The PDK used here is ASAP7 with modified .lib files: the timing, capacitance and power values were changed, while the .lef, .gds and wire RC files are unchanged. All results below are for the modified .lib, and differ from what the original PDK gives.

===== src/rtl/fwft_ram_ctrl_if.sv =====
// Push/pop bus of the first-word-fall-through FIFO controller.
// The producer/consumer side takes the master modport; the controller takes the slave modport.
interface fwft_ram_ctrl_if #(
    parameter int DATA_WIDTH = 8,
    parameter int ADDR_WIDTH = 5
);
    logic                  wr_req_i;
    logic [DATA_WIDTH-1:0] wr_data_i;
    logic                  full_o;
    logic                  rd_req_i;
    logic [DATA_WIDTH-1:0] rd_data_o;
    logic                  empty_o;
    logic [ADDR_WIDTH:0]   usedw_o;
    logic                  ovf_o;
    logic                  unf_o;

    modport master (
        output wr_req_i, wr_data_i, rd_req_i,
        input  full_o, rd_data_o, empty_o, usedw_o, ovf_o, unf_o
    );

    modport slave (
        input  wr_req_i, wr_data_i, rd_req_i,
        output full_o, rd_data_o, empty_o, usedw_o, ovf_o, unf_o
    );
endinterface


===== src/rtl/fwft_ram_ctrl.sv =====
// FWFT FIFO controller around an external dual-port RAM with a registered read port.
// The RAM output register doubles as the head register, so no extra data storage lives here.
module fwft_ram_ctrl #(
    parameter int DATA_WIDTH = 8,
    parameter int ADDR_WIDTH = 5
) (
    input  logic                  clk_i,
    input  logic                  rst_i,
    fwft_ram_ctrl_if.slave        bus,
    output logic                  ram_wr_o,
    output logic [ADDR_WIDTH-1:0] ram_wr_addr_o,
    output logic [DATA_WIDTH-1:0] ram_wr_data_o,
    output logic                  ram_rd_o,
    output logic [ADDR_WIDTH-1:0] ram_rd_addr_o,
    input  logic [DATA_WIDTH-1:0] ram_rd_data_i
);
    localparam int CNT_W = ADDR_WIDTH + 1;
    localparam logic [CNT_W-1:0] DEPTH = {1'b1, {ADDR_WIDTH{1'b0}}};

    logic [ADDR_WIDTH-1:0] wr_ptr;
    logic [ADDR_WIDTH-1:0] rd_ptr;
    logic [CNT_W-1:0]      ram_cnt;
    logic [CNT_W-1:0]      usedw;
    logic                  head_vld;

    logic full;
    logic empty;
    logic push;
    logic pop;
    logic ram_rd;

    function automatic logic [CNT_W-1:0] net_count(
        input logic [CNT_W-1:0] cnt,
        input logic             inc,
        input logic             dec
    );
        logic [CNT_W-1:0] res;
        res = cnt;
        if (inc && !dec) begin
            res = cnt + CNT_W'(1);
        end else if (dec && !inc) begin
            res = cnt - CNT_W'(1);
        end
        return res;
    endfunction

    // Flags come from registers only; inputs reach nothing but the strobes.
    assign full   = (usedw == DEPTH);
    assign empty  = ~head_vld;
    assign push   = bus.wr_req_i & ~full;
    assign pop    = bus.rd_req_i & head_vld;
    // Refill the head whenever it is vacant or leaving; ram_cnt is registered,
    // so a word written this cycle can never be read in the same cycle.
    assign ram_rd = (ram_cnt != '0) & (~head_vld | pop);

    assign bus.full_o    = full;
    assign bus.empty_o   = empty;
    assign bus.usedw_o   = usedw;
    assign bus.rd_data_o = ram_rd_data_i;
    assign bus.ovf_o     = bus.wr_req_i & full;
    assign bus.unf_o     = bus.rd_req_i & empty;

    assign ram_wr_o      = push;
    assign ram_wr_addr_o = wr_ptr;
    assign ram_wr_data_o = bus.wr_data_i;
    assign ram_rd_o      = ram_rd;
    assign ram_rd_addr_o = rd_ptr;

    always_ff @(posedge clk_i) begin
        if (rst_i) begin
            wr_ptr   <= '0;
            rd_ptr   <= '0;
            ram_cnt  <= '0;
            usedw    <= '0;
            head_vld <= 1'b0;
        end else begin
            if (push) begin
                wr_ptr <= wr_ptr + ADDR_WIDTH'(1);
            end
            if (ram_rd) begin
                rd_ptr <= rd_ptr + ADDR_WIDTH'(1);
            end
            ram_cnt <= net_count(ram_cnt, push, ram_rd);
            usedw   <= net_count(usedw, push, pop);
            if (ram_rd) begin
                head_vld <= 1'b1;
            end else if (pop) begin
                head_vld <= 1'b0;
            end
        end
    end
endmodule


===== src/flat_wrapper.sv =====
// flat-port wrapper written by rule: the top's interface ports become plain ports
module fwft_ram_ctrl_flat 
#(
    parameter int DATA_WIDTH = 8,
    parameter int ADDR_WIDTH = 5
)
  (clk_i, rst_i, ram_wr_o, ram_wr_addr_o, ram_wr_data_o, ram_rd_o, ram_rd_addr_o, ram_rd_data_i, bus_wr_req_i, bus_wr_data_i, bus_rd_req_i, bus_full_o, bus_rd_data_o, bus_empty_o, bus_usedw_o, bus_ovf_o, bus_unf_o);
  fwft_ram_ctrl_if #(.DATA_WIDTH(DATA_WIDTH), .ADDR_WIDTH(ADDR_WIDTH)) bus_i ();
  input  logic clk_i;
  input  logic rst_i;
  output logic ram_wr_o;
  output logic [ADDR_WIDTH-1:0] ram_wr_addr_o;
  output logic [DATA_WIDTH-1:0] ram_wr_data_o;
  output logic ram_rd_o;
  output logic [ADDR_WIDTH-1:0] ram_rd_addr_o;
  input  logic [DATA_WIDTH-1:0] ram_rd_data_i;
  input wire logic [$bits(bus_i.wr_req_i)-1:0] bus_wr_req_i;
  input wire logic [$bits(bus_i.wr_data_i)-1:0] bus_wr_data_i;
  input wire logic [$bits(bus_i.rd_req_i)-1:0] bus_rd_req_i;
  output wire logic [$bits(bus_i.full_o)-1:0] bus_full_o;
  output wire logic [$bits(bus_i.rd_data_o)-1:0] bus_rd_data_o;
  output wire logic [$bits(bus_i.empty_o)-1:0] bus_empty_o;
  output wire logic [$bits(bus_i.usedw_o)-1:0] bus_usedw_o;
  output wire logic [$bits(bus_i.ovf_o)-1:0] bus_ovf_o;
  output wire logic [$bits(bus_i.unf_o)-1:0] bus_unf_o;
  assign bus_i.wr_req_i = bus_wr_req_i;
  assign bus_i.wr_data_i = bus_wr_data_i;
  assign bus_i.rd_req_i = bus_rd_req_i;
  assign bus_full_o = bus_i.full_o;
  assign bus_rd_data_o = bus_i.rd_data_o;
  assign bus_empty_o = bus_i.empty_o;
  assign bus_usedw_o = bus_i.usedw_o;
  assign bus_ovf_o = bus_i.ovf_o;
  assign bus_unf_o = bus_i.unf_o;
  fwft_ram_ctrl #(.DATA_WIDTH(DATA_WIDTH), .ADDR_WIDTH(ADDR_WIDTH)) u_core (.clk_i(clk_i), .rst_i(rst_i), .bus(bus_i), .ram_wr_o(ram_wr_o), .ram_wr_addr_o(ram_wr_addr_o), .ram_wr_data_o(ram_wr_data_o), .ram_rd_o(ram_rd_o), .ram_rd_addr_o(ram_rd_addr_o), .ram_rd_data_i(ram_rd_data_i));
endmodule

===== config.mk =====
export PLATFORM = asap7
export DESIGN_NAME = fwft_ram_ctrl_flat
export DESIGN_NICKNAME = d
export VERILOG_FILES = /design/src/rtl/fwft_ram_ctrl_if.sv /design/src/rtl/fwft_ram_ctrl.sv /design/src/flat_wrapper.sv
export SDC_FILE = /design/constraint.sdc
export NUM_CORES = 1
export LEC_CHECK = 0
export BC_NLDM_LIB_FILES = /design/modified/asap7sc7p5t_AO_RVT_FF_nldm_211120.lib /design/modified/asap7sc7p5t_INVBUF_RVT_FF_nldm_220122.lib /design/modified/asap7sc7p5t_OA_RVT_FF_nldm_211120.lib /design/modified/asap7sc7p5t_SIMPLE_RVT_FF_nldm_211120.lib /design/modified/asap7sc7p5t_SEQ_RVT_FF_nldm_220123.lib
export BUFFER_PORTS_ARGS = -buffer_cell BUFx4_ASAP7_75t_R
export CORE_MARGIN = 1
export CORE_UTILIZATION = 48
export CORNER = BC
export CTS_BUF_LIST = BUFx2_ASAP7_75t_R BUFx4_ASAP7_75t_R BUFx8_ASAP7_75t_R
export DETAILED_ROUTE_END_ITERATION = 7
export PLACE_DENSITY = 0.79
export SETUP_SLACK_MARGIN = 40.0
export SLEW_MARGIN = 0
export SYNTH_ARGS = -nofsm -noshare
export SYNTH_HDL_FRONTEND = slang
export SYNTH_SLANG_ARGS = --single-unit
export TNS_END_PERCENT = 1

===== constraint.sdc =====
# times in ps, capacitances in fF
create_clock -name clk_i -period 250 [get_ports clk_i]
set_clock_uncertainty 20 [all_clocks]
set_input_delay 25 -clock clk_i [delete_from_list [all_inputs] [get_ports clk_i]]
set_output_delay 25 -clock clk_i [all_outputs]
set_load 10 [all_outputs]

===== asap7_excerpts/config.mk =====
# Some lines of asap7/config.mk
# A value set with ?= is a default, which the design's own settings replace.
export DONT_USE_CELLS          = *x1p*_ASAP7* *xp*_ASAP7*
export DONT_USE_CELLS          += SDF* ICG*
export PLACE_DENSITY ?= 0.60
export MIN_ROUTING_LAYER       ?= M2
export MIN_CLK_ROUTING_LAYER   ?= M4
export MAX_ROUTING_LAYER       ?= M7

===== asap7_excerpts/tech.lef =====
# Some lines of asap7/lef/asap7_tech_1x_201209.lef
LAYER M2
  TYPE ROUTING ;
  DIRECTION HORIZONTAL ;
  WIDTH 0.018 ;
  PITCH 0.045 0.036 ;
END M2
LAYER M3
  TYPE ROUTING ;
  DIRECTION VERTICAL ;
  PITCH 0.036 ;
  WIDTH 0.018 ;
END M3
LAYER M4
  TYPE ROUTING ;
  DIRECTION HORIZONTAL ;
  PITCH 0.048 ;
  WIDTH 0.024 ;
END M4
LAYER M5
  TYPE ROUTING ;
  DIRECTION VERTICAL ;
  PITCH 0.048 ;
  WIDTH 0.024 ;
END M5
LAYER M6
  TYPE ROUTING ;
  DIRECTION HORIZONTAL ;
  PITCH 0.064 ;
  WIDTH 0.032 ;
END M6
LAYER M7
  TYPE ROUTING ;
  DIRECTION VERTICAL ;
  PITCH 0.064 ;
  WIDTH 0.032 ;
  TYPE ROUTING ;
  DIRECTION VERTICAL ;
END M7
# Some lines of asap7/lef/asap7sc7p5t_28_R_1x_220121a.lef
SITE asap7sc7p5t
  CLASS CORE ;
  SIZE 0.054 BY 0.270 ;
END asap7sc7p5t

===== asap7_excerpts/setRC.tcl =====
# Some lines of asap7/setRC.tcl
# Resistance in kohm and capacitance in fF, per um of wire. Final timing uses extracted values instead.
set_layer_rc -layer M2 -resistance 4.62311E-02 -capacitance 1.84542E-01
set_layer_rc -layer M3 -resistance 3.63251E-02 -capacitance 1.53955E-01
set_layer_rc -layer M4 -resistance 2.03083E-02 -capacitance 1.89434E-01
set_layer_rc -layer M5 -resistance 1.93005E-02 -capacitance 1.71593E-01
set_layer_rc -layer M6 -resistance 1.18619E-02 -capacitance 1.76146E-01
set_layer_rc -layer M7 -resistance 1.25311E-02 -capacitance 1.47030E-01
set_wire_rc -signal -resistance 3.23151E-02 -capacitance 1.73323E-01
set_wire_rc -clock -resistance 5.13971E-02 -capacitance 1.44549E-01

===== asap7_excerpts/modified/cells.lib =====
/* modified .lib: these are not the original PDK's values */
/* An excerpt, not the whole library; the values are the modified ones that the flow read. It holds,
   for a selection of cell families, the type with the most total area after synthesis (run 1). Some
   cells of the worst setup path after layout (run 1) are included. Some of that path's arcs have
   their delay table, with only the index points near the path's slews and loads. Of an arc's
   conditions, only those that set its delay on the path are kept. Further tables are examples, with
   their first few index points only. Units and nominal conditions, the same in each file, are given
   once. Everything else is left out. */
/* /design/modified/asap7sc7p5t_AO_RVT_FF_nldm_211120.lib (modified) */
library (asap7sc7p5t_AO_RVT_FF_nldm_211120) {
  delay_model : table_lookup;
  capacitive_load_unit (1,ff);
  leakage_power_unit : "1pW";
  time_unit : "1ps";
  voltage_unit : "1V";
  nom_voltage : 0.77;
  lu_table_template (delay_template_7x7_x1) {
    variable_1 : input_net_transition;
    variable_2 : total_output_net_capacitance;
  }
  cell (AOI21x1_ASAP7_75t_R) {
    area : 0.11664;
    leakage_power () {
      value : 179.36;
    }
    pin (Y) {
      direction : output;
      function : "(!A1 * !B) + (!A2 * !B)";
      timing () {
        related_pin : "A1";
        timing_sense : negative_unate;
        timing_type : combinational;
        cell_rise (delay_template_7x7_x1) {
          index_1 ("10, 20");
          index_2 ("0.36, 0.72");
          values ( \
            "7.5301, 8.78575", \
            "8.93223, 10.3781" \
          );
        }
      }
    }
    pin (A1) {
      direction : input;
      capacitance : 1.153;
      rise_capacitance : 1.13765;
      fall_capacitance : 1.153;
    }
    pin (A2) {
      direction : input;
      capacitance : 1.01349;
      rise_capacitance : 1.01262;
      fall_capacitance : 1.01349;
    }
    pin (B) {
      direction : input;
      capacitance : 1.15471;
      rise_capacitance : 1.15471;
      fall_capacitance : 1.15239;
    }
  }
}
/* /design/modified/asap7sc7p5t_INVBUF_RVT_FF_nldm_220122.lib (modified) */
library (asap7sc7p5t_INVBUF_RVT_FF_nldm_211120) {
  lu_table_template (delay_template_7x7_x1) {
    variable_1 : input_net_transition;
    variable_2 : total_output_net_capacitance;
  }
  power_lut_template (power_template_7x7_x1) {
    variable_1 : input_transition_time;
    variable_2 : total_output_net_capacitance;
  }
  cell (BUFx2_ASAP7_75t_R) {
    area : 0.0729;
    leakage_power () {
      value : 112.202;
    }
    pin (Y) {
      direction : output;
      function : "A";
      internal_power () {
        related_pin : "A";
        rise_power (power_template_7x7_x1) {
          index_1 ("5, 10");
          index_2 ("1.44, 2.88");
          values ( \
            "0.225307, 0.235589", \
            "0.218563, 0.227516" \
          );
        }
      }
    }
    pin (A) {
      direction : input;
      capacitance : 0.623205;
      rise_capacitance : 0.623205;
      fall_capacitance : 0.622842;
    }
  }
  cell (BUFx6f_ASAP7_75t_R) {
    area : 0.1458;
    pin (Y) {
      direction : output;
      function : "A";
      timing () {
        related_pin : "A";
        timing_sense : positive_unate;
        timing_type : combinational;
        cell_fall (delay_template_7x7_x1) {
          index_1 ("10, 20");
          index_2 ("2.88, 5.76");
          values ( \
            "13.2314, 14.8343", \
            "16.2762, 17.9039" \
          );
        }
      }
    }
    pin (A) {
      direction : input;
      capacitance : 1.43981;
      rise_capacitance : 1.43981;
      fall_capacitance : 1.43599;
    }
  }
  cell (INVx1_ASAP7_75t_R) {
    area : 0.04374;
    leakage_power () {
      value : 70.1248;
    }
    pin (Y) {
      direction : output;
      function : "!A";
    }
    pin (A) {
      direction : input;
      capacitance : 0.69739;
      rise_capacitance : 0.697352;
      fall_capacitance : 0.69739;
    }
  }
  cell (INVx8_ASAP7_75t_R) {
    area : 0.1458;
    pin (Y) {
      direction : output;
      function : "!A";
      timing () {
        related_pin : "A";
        timing_sense : negative_unate;
        timing_type : combinational;
        cell_rise (delay_template_7x7_x1) {
          index_1 ("5, 10");
          index_2 ("5.76, 11.52, 23.04");
          values ( \
            "5.43889, 7.52711, 11.6434", \
            "6.88664, 9.24499, 13.3058" \
          );
        }
      }
    }
    pin (A) {
      direction : input;
      capacitance : 5.22382;
      rise_capacitance : 5.22382;
      fall_capacitance : 5.22037;
    }
  }
}
/* /design/modified/asap7sc7p5t_OA_RVT_FF_nldm_211120.lib (modified) */
library (asap7sc7p5t_OA_RVT_FF_nldm_211120) {
  lu_table_template (delay_template_7x7_x1) {
    variable_1 : input_net_transition;
    variable_2 : total_output_net_capacitance;
  }
  cell (OA211x2_ASAP7_75t_R) {
    area : 0.11664;
    pin (Y) {
      direction : output;
      function : "(A1 * B * C) + (A2 * B * C)";
      timing () {
        related_pin : "B";
        timing_sense : positive_unate;
        timing_type : combinational;
        when : "(A1 * A2 * C)";
        cell_fall (delay_template_7x7_x1) {
          index_1 ("5, 10");
          index_2 ("1.44, 2.88");
          values ( \
            "28.6394, 31.8638", \
            "30.413, 33.6337" \
          );
        }
      }
    }
    pin (A1) {
      direction : input;
      capacitance : 0.503284;
      rise_capacitance : 0.499074;
      fall_capacitance : 0.503284;
    }
    pin (A2) {
      direction : input;
      capacitance : 0.53049;
      rise_capacitance : 0.530162;
      fall_capacitance : 0.53049;
    }
    pin (B) {
      direction : input;
      capacitance : 0.406426;
      rise_capacitance : 0.406426;
      fall_capacitance : 0.400171;
    }
    pin (C) {
      direction : input;
      capacitance : 0.415953;
      rise_capacitance : 0.415953;
      fall_capacitance : 0.408402;
    }
  }
  cell (OA21x2_ASAP7_75t_R) {
    area : 0.10206;
    leakage_power () {
      value : 175.222;
    }
    pin (Y) {
      direction : output;
      function : "(A1 * B) + (A2 * B)";
    }
    pin (A1) {
      direction : input;
      capacitance : 0.575072;
      rise_capacitance : 0.567412;
      fall_capacitance : 0.575072;
    }
    pin (A2) {
      direction : input;
      capacitance : 0.603096;
      rise_capacitance : 0.603096;
      fall_capacitance : 0.603032;
    }
    pin (B) {
      direction : input;
      capacitance : 0.591779;
      rise_capacitance : 0.591779;
      fall_capacitance : 0.585204;
    }
  }
}
/* /design/modified/asap7sc7p5t_SIMPLE_RVT_FF_nldm_211120.lib (modified) */
library (asap7sc7p5t_SIMPLE_RVT_FF_nldm_250407) {
  lu_table_template (delay_template_7x7) {
    variable_1 : input_net_transition;
    variable_2 : total_output_net_capacitance;
  }
  power_lut_template (power_template_7x7) {
    variable_1 : input_transition_time;
    variable_2 : total_output_net_capacitance;
  }
  cell (AND3x1_ASAP7_75t_R) {
    area : 0.08748;
    cell_leakage_power : 100.592;
    leakage_power () {
      value : 100.592;
    }
    pin (Y) {
      direction : output;
      function : "(A * B * C)";
      timing () {
        related_pin : "A";
        timing_sense : positive_unate;
        timing_type : combinational;
        cell_fall (delay_template_7x7) {
          index_1 ("20, 40, 80");
          index_2 ("0.72, 1.44, 2.88");
          values ( \
            "10.2792, 11.709, 14.2757", \
            "12.6272, 14.1134, 16.7364", \
            "15.7425, 17.3389, 20.0319" \
          );
        }
      }
      internal_power () {
        related_pin : "C";
        rise_power (power_template_7x7) {
          index_1 ("5, 10");
          index_2 ("0.72, 1.44, 2.88");
          values ( \
            "0.210032, 0.215736, 0.222619", \
            "0.203839, 0.209481, 0.216386" \
          );
        }
      }
    }
    pin (A) {
      direction : input;
      capacitance : 0.633722;
      rise_capacitance : 0.632849;
      fall_capacitance : 0.633722;
    }
    pin (B) {
      direction : input;
      capacitance : 0.594074;
      rise_capacitance : 0.594074;
      fall_capacitance : 0.583238;
    }
    pin (C) {
      direction : input;
      capacitance : 0.626054;
      rise_capacitance : 0.626054;
      fall_capacitance : 0.614474;
    }
  }
  cell (FAx1_ASAP7_75t_R) {
    area : 0.20412;
    cell_leakage_power : 379.572;
    leakage_power () {
      value : 379.572;
    }
    pin (CON) {
      direction : output;
      function : "(!A * !B) + (!A * !CI) + (!B * !CI)";
      timing () {
        related_pin : "A";
        timing_sense : negative_unate;
        timing_type : combinational;
        when : "(!B * CI)";
        cell_fall (delay_template_7x7) {
          index_1 ("10, 20, 40");
          index_2 ("0.72, 1.44, 2.88, 5.76");
          values ( \
            "15.3591, 19.0654, 26.3913, 40.9417", \
            "17.6862, 21.5813, 28.9139, 43.4879", \
            "21.0494, 25.4734, 33.5338, 48.4189" \
          );
        }
      }
    }
    pin (SN) {
      direction : output;
      function : "(A * B * !CI) + (A * !B * CI) + (!A * B * CI) + (!A * !B * !CI)";
    }
    pin (A) {
      direction : input;
      capacitance : 1.73679;
      rise_capacitance : 1.73679;
      fall_capacitance : 1.73519;
    }
    pin (B) {
      direction : input;
      capacitance : 1.90568;
      rise_capacitance : 1.9029;
      fall_capacitance : 1.90568;
    }
    pin (CI) {
      direction : input;
      capacitance : 1.4036;
      rise_capacitance : 1.40168;
      fall_capacitance : 1.4036;
    }
  }
  cell (NAND2x1_ASAP7_75t_R) {
    area : 0.08748;
    cell_leakage_power : 97.8506;
    leakage_power () {
      value : 97.8506;
    }
    pin (Y) {
      direction : output;
      function : "(!A) + (!B)";
      timing () {
        related_pin : "B";
        timing_sense : negative_unate;
        timing_type : combinational;
        cell_fall (delay_template_7x7) {
          index_1 ("5, 10, 20");
          index_2 ("1.44, 2.88, 5.76");
          values ( \
            "7.3367, 10.6191, 17.0951", \
            "8.932, 12.2837, 18.7755", \
            "11.0541, 15.3444, 22.1726" \
          );
        }
      }
    }
    pin (A) {
      direction : input;
      capacitance : 1.00345;
      rise_capacitance : 1.00345;
      fall_capacitance : 0.972138;
    }
    pin (B) {
      direction : input;
      capacitance : 1.00491;
      rise_capacitance : 1.00341;
      fall_capacitance : 1.00491;
    }
  }
  cell (NOR3x1_ASAP7_75t_R) {
    area : 0.16038;
    cell_leakage_power : 130.914;
    leakage_power () {
      value : 130.914;
    }
    pin (Y) {
      direction : output;
      function : "(!A * !B * !C)";
      timing () {
        related_pin : "A";
        timing_sense : negative_unate;
        timing_type : combinational;
        cell_rise (delay_template_7x7) {
          index_1 ("5, 10");
          index_2 ("0.72, 1.44, 2.88");
          values ( \
            "5.63223, 7.36511, 10.6965", \
            "6.77612, 8.53222, 11.873" \
          );
        }
      }
    }
    pin (A) {
      direction : input;
      capacitance : 1.10513;
      rise_capacitance : 1.10513;
      fall_capacitance : 1.1015;
    }
    pin (B) {
      direction : input;
      capacitance : 1.0753;
      rise_capacitance : 1.03736;
      fall_capacitance : 1.0753;
    }
    pin (C) {
      direction : input;
      capacitance : 1.04504;
      rise_capacitance : 1.00298;
      fall_capacitance : 1.04504;
    }
  }
  cell (OR3x1_ASAP7_75t_R) {
    area : 0.08748;
    cell_leakage_power : 106.298;
    leakage_power () {
      value : 106.298;
    }
    pin (Y) {
      direction : output;
      function : "(A) + (B) + (C)";
      timing () {
        related_pin : "C";
        timing_sense : positive_unate;
        timing_type : combinational;
        cell_rise (delay_template_7x7) {
          index_1 ("5, 10");
          index_2 ("2.88, 5.76, 11.52");
          values ( \
            "16.6148, 24.1051, 38.9376", \
            "18.0896, 25.5886, 40.4246" \
          );
        }
      }
    }
    pin (A) {
      direction : input;
      capacitance : 0.555641;
      rise_capacitance : 0.555641;
      fall_capacitance : 0.554597;
    }
    pin (B) {
      direction : input;
      capacitance : 0.521209;
      rise_capacitance : 0.511241;
      fall_capacitance : 0.521209;
    }
    pin (C) {
      direction : input;
      capacitance : 0.549328;
      rise_capacitance : 0.538189;
      fall_capacitance : 0.549328;
    }
  }
  cell (XNOR2x2_ASAP7_75t_R) {
    area : 0.16038;
    cell_leakage_power : 419.873;
    leakage_power () {
      value : 419.873;
    }
    pin (Y) {
      direction : output;
      function : "(A * B) + (!A * !B)";
      timing () {
        related_pin : "A";
        timing_sense : non_unate;
        timing_type : combinational;
        cell_rise (delay_template_7x7) {
          index_1 ("5, 10, 20");
          index_2 ("1.44, 2.88, 5.76");
          values ( \
            "24.8824, 27.6032, 32.4882", \
            "26.2688, 28.9962, 33.8762", \
            "28.6955, 31.4194, 36.312" \
          );
        }
      }
    }
    pin (A) {
      direction : input;
      capacitance : 1.23375;
      rise_capacitance : 1.22645;
      fall_capacitance : 1.23375;
    }
    pin (B) {
      direction : input;
      capacitance : 1.15635;
      rise_capacitance : 1.15635;
      fall_capacitance : 1.04677;
    }
  }
}
/* /design/modified/asap7sc7p5t_SEQ_RVT_FF_nldm_220123.lib (modified) */
library (asap7sc7p5t_SEQ_RVT_FF_nldm_220123) {
  lu_table_template (delay_template_7x7) {
    variable_1 : input_net_transition;
    variable_2 : total_output_net_capacitance;
  }
  power_lut_template (passive_power_template_7x1) {
    variable_1 : input_transition_time;
  }
  cell (DFFHQNx1_ASAP7_75t_R) {
    area : 0.2916;
    leakage_power () {
      value : 223.033;
    }
    pin (QN) {
      direction : output;
      function : "IQN";
      timing () {
        related_pin : "CLK";
        timing_sense : non_unate;
        timing_type : rising_edge;
        cell_rise (delay_template_7x7) {
          index_1 ("20, 40, 80");
          index_2 ("1.44, 2.88");
          values ( \
            "29.682, 33.6029", \
            "32.3546, 36.2741", \
            "35.8276, 39.748" \
          );
        }
      }
    }
    pin (CLK) {
      direction : input;
      capacitance : 0.485469;
      rise_capacitance : 0.481228;
      fall_capacitance : 0.485469;
      internal_power () {
        when : "(!D * !QN)";
        fall_power (passive_power_template_7x1) {
          index_1 ("5, 10");
          values ( \
            "0.58395, 0.579237" \
          );
        }
      }
    }
    pin (D) {
      direction : input;
      capacitance : 0.577855;
      rise_capacitance : 0.577855;
      fall_capacitance : 0.575908;
    }
    ff (IQN,IQNN) {
      clocked_on : "CLK";
      next_state : "!D";
    }
  }
}

The following results are with the modified .lib, not the original.
-- After elaboration in Yosys (flattened, before gate mapping)
Cells that the tools add are included.
- register bits: 23
- bits of input ports: 20
- output and inout port bits: 38
- logic and storage cells: 37
- add/subtract/negate cells: 6
- eq/ne operators: 1
- mux-type cells: 6
- bitwise operators: 8
- reductions and logical operators: 11
- operators by type and width (cell ; count):
    $mux 6 ; 4
    $add 6x1->6 const B ; 2
    $sub 6x1->6 const B ; 2
    $add 5x1->5 const B ; 2
    $eq 6x6->1 const B ; 1
    $reduce_bool 2->1 ; 3
    $reduce_bool 6->1 ; 1
    $and 1x1->1 ; 5
    $logic_and 1x1->1 ; 4
    $logic_not 1->1 ; 3
    $mux 1 ; 2
    $not 1->1 ; 2
    $or 1x1->1 ; 1

-- Longest topological paths before layout
Gate-level depths: netlist (run 1).
- word-level depth: 7
- mapped depth: 13
- depth with buffers taken out: 10

-- Worst setup path after synthesis (run 1)
Ideal clock, no wire load.
- path type: register to register
- start: register u_core.head_vld
- end: register u_core.ram_cnt[4]
- setup time: 11.0 ps
- arrival time: 263.8 ps
- data required time: 219.0 ps
- slack: -44.8 ps
- cell stages (with the launch flop): 12
- path buffers: 2
- clock period less this slack: 294.8 ps
- cell sequence: DFFHQNx1 > NOR2x1 > AO21x1 > BUFx2 > INVx3 > OR3x1 > BUFx2 > FAx1 > AND3x1 > OA211x2 > OR3x1 > AOI21x1
- longest elaborated chain between the ends: 6
- elaborated cells on any way between the ends: 9
- those cells by class: mux (1); bitwise (4); reduce/logical (4)
- ends and longest elaborated chain (what ; line ; text):
    start, declared ; fwft_ram_ctrl.sv:24 ; logic head_vld;
    start signal, assigned ; fwft_ram_ctrl.sv:75 ; head_vld <= 1'b0;
    start signal, assigned ; fwft_ram_ctrl.sv:86 ; head_vld <= 1'b1;
    start signal, assigned ; fwft_ram_ctrl.sv:88 ; head_vld <= 1'b0;
    $and 1x1->1 or $not 1->1 (tied branches) ; fwft_ram_ctrl.sv:51, fwft_ram_ctrl.sv:54 ;
    $or 1x1->1 * ; fwft_ram_ctrl.sv:54 ; assign ram_rd = (ram_cnt != '0) & (~head_vld | pop);
    $and 1x1->1 * ; fwft_ram_ctrl.sv:54 ;
    named net ram_rd_o ; flat_wrapper.sv:14 ; output logic ram_rd_o;
    $logic_not 1->1 ; fwft_ram_ctrl.sv:39 ; if (inc && !dec) begin
    $logic_and 1x1->1 ; fwft_ram_ctrl.sv:39 ;
    $mux 6 or $reduce_bool 2->1 (tied branches) ; -- ;
    end signal, assigned ; fwft_ram_ctrl.sv:83 ; ram_cnt <= net_count(ram_cnt, push, ram_rd);
    end, declared ; fwft_ram_ctrl.sv:22 ; logic [CNT_W-1:0] ram_cnt;
Mark *: on every way through the listed nets, which the timed path passes. The rest lies on a longest branch.
A chain may end at the register's enable or synchronous reset.

-- Worst setup path in the final report (run 1)
- start: register u_core.usedw[1] (netlist: u_core.bus.usedw_o[1])
- end: register u_core.ram_cnt[4]
- longest elaborated chain between the ends: 6
- elaborated cells on any way between the ends: 8
- those cells by class: eq/ne (1); mux (1); bitwise (2); reduce/logical (4)
- ends and longest elaborated chain (what ; line ; text):
    start, declared ; fwft_ram_ctrl.sv:23 ; logic [CNT_W-1:0] usedw;
    start signal, assigned ; fwft_ram_ctrl.sv:84 ; usedw <= net_count(usedw, push, pop);
    $eq 6x6->1 * ; fwft_ram_ctrl.sv:48 ; assign full = (usedw == DEPTH);
    $not 1->1 * ; fwft_ram_ctrl.sv:50 ; assign push = bus.wr_req_i & ~full;
    $and 1x1->1 * ; fwft_ram_ctrl.sv:50 ;
    $logic_not 1->1 ; fwft_ram_ctrl.sv:41 ; end else if (dec && !inc) begin
    $logic_and 1x1->1 ; fwft_ram_ctrl.sv:41 ;
    $reduce_bool 2->1 (no line) ; -- ;
Mark *: on every way between the ends. The rest lies on a longest branch, timed or not.

-- Use of the excerpt's cells after synthesis (run 1)
- instances and area (cell ; count ; total area (µm²)):
    DFFHQNx1 ; 23 ; 6.707
    BUFx2 ; 22 ; 1.604
    AND3x1 ; 17 ; 1.487
    OA21x2 ; 13 ; 1.327
    INVx1 ; 27 ; 1.181
    OA211x2 ; 7 ; 0.816
    AOI21x1 ; 6 ; 0.700
    NAND2x1 ; 8 ; 0.700
    NOR3x1 ; 4 ; 0.642
    XNOR2x2 ; 4 ; 0.642
    OR3x1 ; 6 ; 0.525
    BUFx6f ; 2 ; 0.292
    FAx1 ; 1 ; 0.204
    INVx8 ; 1 ; 0.146
    other types (18) ; 50 ; 5.642
    all cells ; 191 ; 22.614

-- Cell delays on the worst setup path of the routed design (run 1)
With extracted wires. A load is pins plus wire; the timer also models wire resistance, so a delay can differ from the table's value at that load.
- path type: register to register
- clock arrival at the launching flip-flop: 36.6 ps
- arc by arc (cell ; pins ; transitions ; wire delay to the input (ps) ; input slew (ps) ; load (fF) ; arc delay (ps)):
    DFFHQNx1 ; CLK to QN ; rise to rise ; 0.0 ; 32.0 ; 2.16 ; 33.1
    NAND2x1 ; B to Y ; rise to fall ; 0.4 ; 15.9 ; 1.51 ; 10.3
    OR4x2 ; B to Y ; fall to fall ; 0.2 ; 13.3 ; 2.35 ; 32.8
    BUFx6f ; A to Y ; fall to fall ; 0.2 ; 14.3 ; 5.38 ; 15.6
    INVx8 ; A to Y ; fall to rise ; 0.7 ; 8.7 ; 1.47 ; 4.8
    OR3x1 ; C to Y ; rise to rise ; 0.1 ; 4.2 ; 2.89 ; 16.2
    FAx1 ; A to CON ; rise to fall ; 0.3 ; 19.5 ; 2.79 ; 28.3
    AND3x1 ; A to Y ; fall to fall ; 0.2 ; 48.2 ; 0.64 ; 13.1
    OA211x2 ; B to Y ; fall to fall ; 0.1 ; 4.9 ; 1.70 ; 29.1
    OR3x1 ; A to Y ; fall to fall ; 0.1 ; 13.2 ; 1.23 ; 21.5
    AOI21x1 ; A1 to Y ; fall to rise ; 0.1 ; 10.9 ; 0.64 ; 8.6
- arrival time: 252.4 ps
- data required time: 259.0 ps
- slack: 6.6 ps

The following results are with the modified .lib, not the original.
==> results of run 1 <==
-- per-layer routing --
| metal | GRT usage | wire, um |
|---|---|---|
| M5 | 0.0127 | 10 |
| M4 | 0.0233 | 46 |
| M3 | 0.136 | 211 |
| M2 | 0.147 | 157 |
| M7 | 0 | 0 |
| M6 | 0.000864 | 0 |
-- repair_timing --
action | CTS | global route
resized for setup | 1 | 9
hold endpoints to repair | 3 | 3
pin swaps | 7 | 9
setup buffers | 5 | 1
endpoints found under the setup margin | 9 | 13
-- power breakdown --
part	total (mW)	internal, mW	switching [mW]
Sequential	0.195	0.162	0.0326
Combinational	0.532	0.222	0.310
Clock	0.0653	0.0185	0.0468
-- registers in the layout, summed over array words and instances, names as in the netlist --
| register | cells |
|---|---|
| u_core.bus.usedw_o | 6 |
| u_core.ram_cnt | 6 |
| u_core.ram_rd_addr_o | 5 |
| u_core.ram_wr_addr_o | 5 |
| u_core.head_vld | 1 |
-- layout make-up --
cell class	count	area (um^2)	share of cell area
multi-input combinational	114	12.4	0.464
sequential	23	6.74	0.251
timing repair buffer	44	4.39	0.164
inverter	29	1.47	0.0550
tap	50	1.46	0.0544
clock buffer	3	0.219	0.00816
clock inverter	1	0.0875	0.00326
-- cells by family after synthesis --
family,Yosys count,share of synthesized area
flops,23,0.297
buf+inv,54,0.157
simple gates,68,0.298
xor+xnor,4,0.0284
compound gates,41,0.211
fa+ha+maj,1,0.00903
-- worst max-delay path, stage by stage, from the launching register on --
cell	delay, ps
DFFHQNx1	33
NAND2x1	10
OR4x2	33
BUFx6f	16
INVx8	5
OR3x1	16
FAx1	28
AND3x1	13
OA211x2	29
OR3x1	21
AOI21x1	9
-- placed cells by master (no fill, tap or decap), drive strengths merged --
cell type	n
NAND2	9
OA221	1
AND4	5
AND5	2
BUF	47
OA21	13
AOI211	1
NOR3	4
OAI21	4
OR3	7
OR4	5
AND2	11
OA211	7
XNOR2	4
AO211	1
FA	1
INV	30
DFFHQN	23
AOI221	1
AND3	17
AO21	7
OR5	4
NOR2	4
AOI21	6
-- worst max-delay path by stage --
stage | slack, ps | endpoint
global placement | 10 | u_core.ram_cnt[2]$_SDFFE_PP0P_
detailed placement | 7 | u_core.ram_cnt[4]$_SDFFE_PP0P_
floorplan | -16 | u_core.ram_cnt[4]$_SDFFE_PP0P_
finish | 7 | u_core.ram_cnt[4]$_SDFFE_PP0P_
global route | -1 | u_core.ram_cnt[4]$_SDFFE_PP0P_
CTS | 4 | u_core.ram_cnt[4]$_SDFFE_PP0P_
==> metrics.txt, run 1 <==
TritonCTS Buffers=3; reg2reg end=u_core.ram_cnt[4]$_SDFFE_PP0P_; pre-CTS setup slack=approximately 7.3 ps; number of global-route vias before repair=between 1500 and 2000; area leader, netlist=DFFHQNx1; Final Setup Violations=0; Site Rows=25; CP endpoint kind=flop; GRT Overall Usage=0.0665; Placement Cell Area=25.7 um^2; Fin. Hold Viols=3; # diodes=0; Yosys top cell area share=0.297; HP Class=in -> reg; dpl cells=254; routed wire length=~430 um; synth cell count leaders=INVx1, DFFHQNx1, BUFx2; Area growth syn-to-layout=18.5%; die area=78.6 um^2; Yosys cell types=32; Synth Register Bits=23; die span in x=8.86 um; Vias/cell=6.59; syn_nets=212; Finished Core Util=0.583; Static Leak=around 29 nW; Worst Slack Setup Final=6.58 ps; Detail Route Antenna Nets=0; top_reg_cell synth=DFFHQNx1; unrepaired setup endpoints after global routing=true; Die H=8.86 um; Seq/Total Area, Yosys=0.297; largest net degree at the start of global routing=22; status=finished with violations; Worst Tran Pin Value=112 ps; Reg clk slew, reported paths=32 ps; Setup crit start=u_core.bus.usedw_o[1]$_SDFFE_PP0P_; worst r2r src=u_core.bus.usedw_o[1]$_SDFFE_PP0P_; Max-slew headroom=0.650; total global routing overflow=0; FMAX=approximately 4 GHz; gpl congestion=0.538; I/O pin count=slightly below 60; final-report max-slew violation count=0; synth warn=1; post-DR wirelength/cell=around 1.6 um; Mapped Cells=191; DRT iter0 DRCs=23; flop-to-flop setup slack=7 ps; Critical Path Fanout Max=4; first-pass GRT wire length=678 um; Hold EP=u_core.ram_cnt[5]$_SDFFE_PP0P_; Nets=236; Clock Sinks=23; CP arrival=252 ps; Reg2Reg Depth=10; Synth Cell Area=22.6 um^2; cell chosen for the clock root=BUFx2; CP required=259 ps; hpwl dp=approximately 320 um; Synth area leaders=DFFHQNx1, BUFx2, AND3x1; IO buf count=25; min-delay src=rst_i; failing checks=negative hold slack; Setup TNS Final=0 ps; Finished Layout Cells=264; Max rail drop VDD=6.64 mV; DRC=0; Hold Crit Depth=2; max_cap viols=0; Power Total=slightly below 0.8 mW; core footprint=45.9 um^2; H-tree depth=1; critical path launch point type=flop; Max clock buf depth=2; Async SR Flop Fraction=0; drt first pass iters=2; clock latency on the worst-skew pair=about 37 ps; most numerous cell in the Yosys netlist=INVx1; post-route cell area=26.8 um^2; min cycle time layout=243 ps; share of layout cells above drive strength 1=0.472; syn_area_per_cell=0.118 um^2; routed vias=1741; critical path class=reg -> reg; Min Hold Slack=-18.0 ps; Initial Utilization=0.492; Final Cycle Share=0.974; fillers=233; CTS tree=done; PwrDens=29500 nW/um^2
Note: power is estimated with default switching activity, not from simulation.
==> inputs of run 2 (changes only) <==
- ABC_CLOCK_PERIOD_IN_PS: not set -> 250
- SETUP_SLACK_MARGIN: 40.0 -> not set
The following results are with the modified .lib, not the original.
==> run 2 against run 1 <==
Compared with the run above: the flow now finishes without violations; worst hold slack gained 20 ps; largest cell class unchanged; non-clock buffer count down 3; first-iteration DRC count rose by 13%; clock-buffer cell count did not move; critical path depth stayed put; maximum frequency fell by 1.2%; core utilization shrank 1.1 points; combinational power decreased by 5.3%.
==> metrics.txt, run 2 (synthesized netlist as in run 1, its figures left out) <==
status=finished, final reports clean; Initial Utilization=0.492 (unchanged); power share of the clock group=0.085 (+0.003); net load switching power=0.381 mW (-2.1%); PwrDens=29000 nW/um^2 (-1.7%); Nets=233 (-1.3%); core footprint=45.9 um^2 (unchanged); Comb power frac=0.660 (-0.012); reg2reg end=u_core.ram_cnt[4]$_SDFFE_PP0P_; post-route cell area=26.3 um^2 (-1.9%); Detail Route Antenna Nets=0 (unchanged); CP endpoint kind=flop; die span in x=8.86 um (unchanged); critical path class=reg -> reg; routed wire length=411 um (-3.5%); unrepaired setup endpoints after global routing=true; Critical Path Fanout Max=4 (unchanged); CP required=259 ps (about the same); total global routing overflow=0 (unchanged); CTS tree=done; I/O pin count=58 (unchanged); die area=78.6 um^2 (unchanged); fillers=234 (+0.43%); CP arrival=256 ps (+3 ps); Net Sw Frac=0.499 (+0.00725); final-report max-slew violation count=0 (unchanged); Reg clk slew, reported paths=32 ps (about the same); max_cap viols=0 (unchanged); Site Rows=25 (unchanged); critical path launch point type=flop; FMAX=4.06 GHz (-1.2%); Static Leak=28.0 nW (-3.5%); IO buf count=25 (unchanged); Seq pwr share=0.255 (+0.009); Max-slew headroom=0.651 (+0.00119); hpwl dp=315 um (unchanged); routed vias=1702 (-2.2%); drt first pass iters=3 (+1); DRT iter0 DRCs=26 (+13%); share of layout cells above drive strength 1=0.445 (-0.0265); Max rail drop VDD=6.50 mV (-2.1%); Hold Crit Depth=3 (+1); most frequent cells in the layout=INVx1, BUFx4, DFFHQNx1, AND3x1; Reg2Reg Depth=10 (unchanged); TritonCTS Buffers=3 (unchanged); clock latency on the worst-skew pair=36 ps (about the same); Hold EP=u_core.head_vld$_SDFFE_PP0P_; Area growth syn-to-layout=16.2%; H-tree depth=1 (unchanged); Placement Cell Area=25.7 um^2 (unchanged); WL M2=153 um (-2.5%); Clock Sinks=23 (unchanged); DRC=0 (unchanged); Vias/cell=6.52 (-1.1%); HP Class=in -> reg; post-DR wirelength/cell=1.57 um (-2.4%); M3 WL=198 um (-6.2%); Worst Tran Pin Value=112 ps (-0.380 ps); Setup crit start=u_core.bus.usedw_o[2]$_SDFFE_PP0P_; largest net degree at the start of global routing=22 (unchanged); first-pass GRT wire length=661 um (-2.5%); worst r2r src=u_core.bus.usedw_o[2]$_SDFFE_PP0P_; min-delay src=bus_rd_req_i; flop-to-flop setup slack=4 ps (-3 ps); commonest non-fill, non-tap cell in the layout=INVx1; cell chosen for the clock root=BUFx2; Min Hold Slack=2.27 ps (+20.3 ps); Power Internal=0.383 mW (-4.9%); number of global-route vias before repair=1556 (-0.95%); GRT Overall Usage=0.0649 (-0.00159); Final Setup Violations=0 (unchanged); min cycle time layout=246 ps (+2.98 ps); M4 wire len=46 um (unchanged); Final Cycle Share=0.986 (+0.0119); Max clock buf depth=2 (unchanged); # diodes=0 (unchanged); Die H=8.86 um (unchanged); gpl congestion=0.538 (unchanged); Fin. Hold Viols=0 (-3)
run 2: final cells by class:
class / instances / area, um^2 / share of cell area
Sequential cell: 23 / 6.72 / 0.256
Timing Repair Buffer: 41 / 3.98 / 0.151
Clock inverter: 1 / 0.0875 / 0.00333
Inverter: 29 / 1.46 / 0.0555
Multi-Input combinational cell: 114 / 12.4 / 0.470
Tap cell: 50 / 1.46 / 0.0555
Clock buffer: 3 / 0.219 / 0.00832
run 2: repair_timing:
action | 4_1_cts | 5_1_grt
endpoints found under the hold margin | 3 | 0
setup buffers | 1 | 0
pin swaps | 1 | 0
endpoints found under the setup margin | 1 | 1
gates resized for setup | 1 | 0
hold buffers | 2 | 0
run 2: metrics by stage:
stage	TNS, ps	total power [mW]	setup slack (ps)	instances	utilization
2_1_floorplan	-39.7	0.616	-15.7	191	-
3_3_place_gp	0	0.696	10.2	254	0.559
3_5_place_dp	0	0.699	7.34	254	0.559
4_1_cts	0	0.764	3.83	261	0.572
5_1_grt	-4.69	0.788	-4.69	261	0.572
6_report	0	0.764	3.60	261	0.572
run 2: worst max-delay path by stage:
stage	endpoint	slack, ps	cells past startpoint
3_3_place_gp	u_core.ram_cnt[2]$_SDFFE_PP0P_	10	9
6_report	u_core.ram_cnt[4]$_SDFFE_PP0P_	4	10
4_1_cts	u_core.ram_cnt[4]$_SDFFE_PP0P_	4	10
3_5_place_dp	u_core.ram_cnt[4]$_SDFFE_PP0P_	7	9
5_1_grt	u_core.ram_cnt[4]$_SDFFE_PP0P_	-5	10
2_1_floorplan	u_core.ram_cnt[4]$_SDFFE_PP0P_	-16	12
run 2: worst max-delay path: stages, from the launching register on:
cell and delay, ps:
DFFHQNx1 34, NAND2x1 12, OR4x2 34, BUFx6f 16, INVx8 5, OR3x1 16, FAx1 28, AND3x1 13
OA211x2 31, OR3x1 22, AOI21x1 9
run 2: per-layer routing:
layer	global-route usage	up-vias	share of wire
M7	0	-	0
M6	0.000864	0	0
M5	0.0127	2	0.029
M4	0.0233	44	0.11
M3	0.133	97	0.48
M2	0.143	883	0.37
M1	-	676	-
run 2: power by group through the flow:
stage | combinational [mW] | clock (mW) | sequential [mW]
floorplan | 0.403 | 0 | 0.213
global placement | 0.497 | 0 | 0.199
detailed placement | 0.500 | 0 | 0.199
CTS | 0.505 | 0.0649 | 0.195
global route | 0.523 | 0.0686 | 0.197
finish | 0.504 | 0.0651 | 0.194
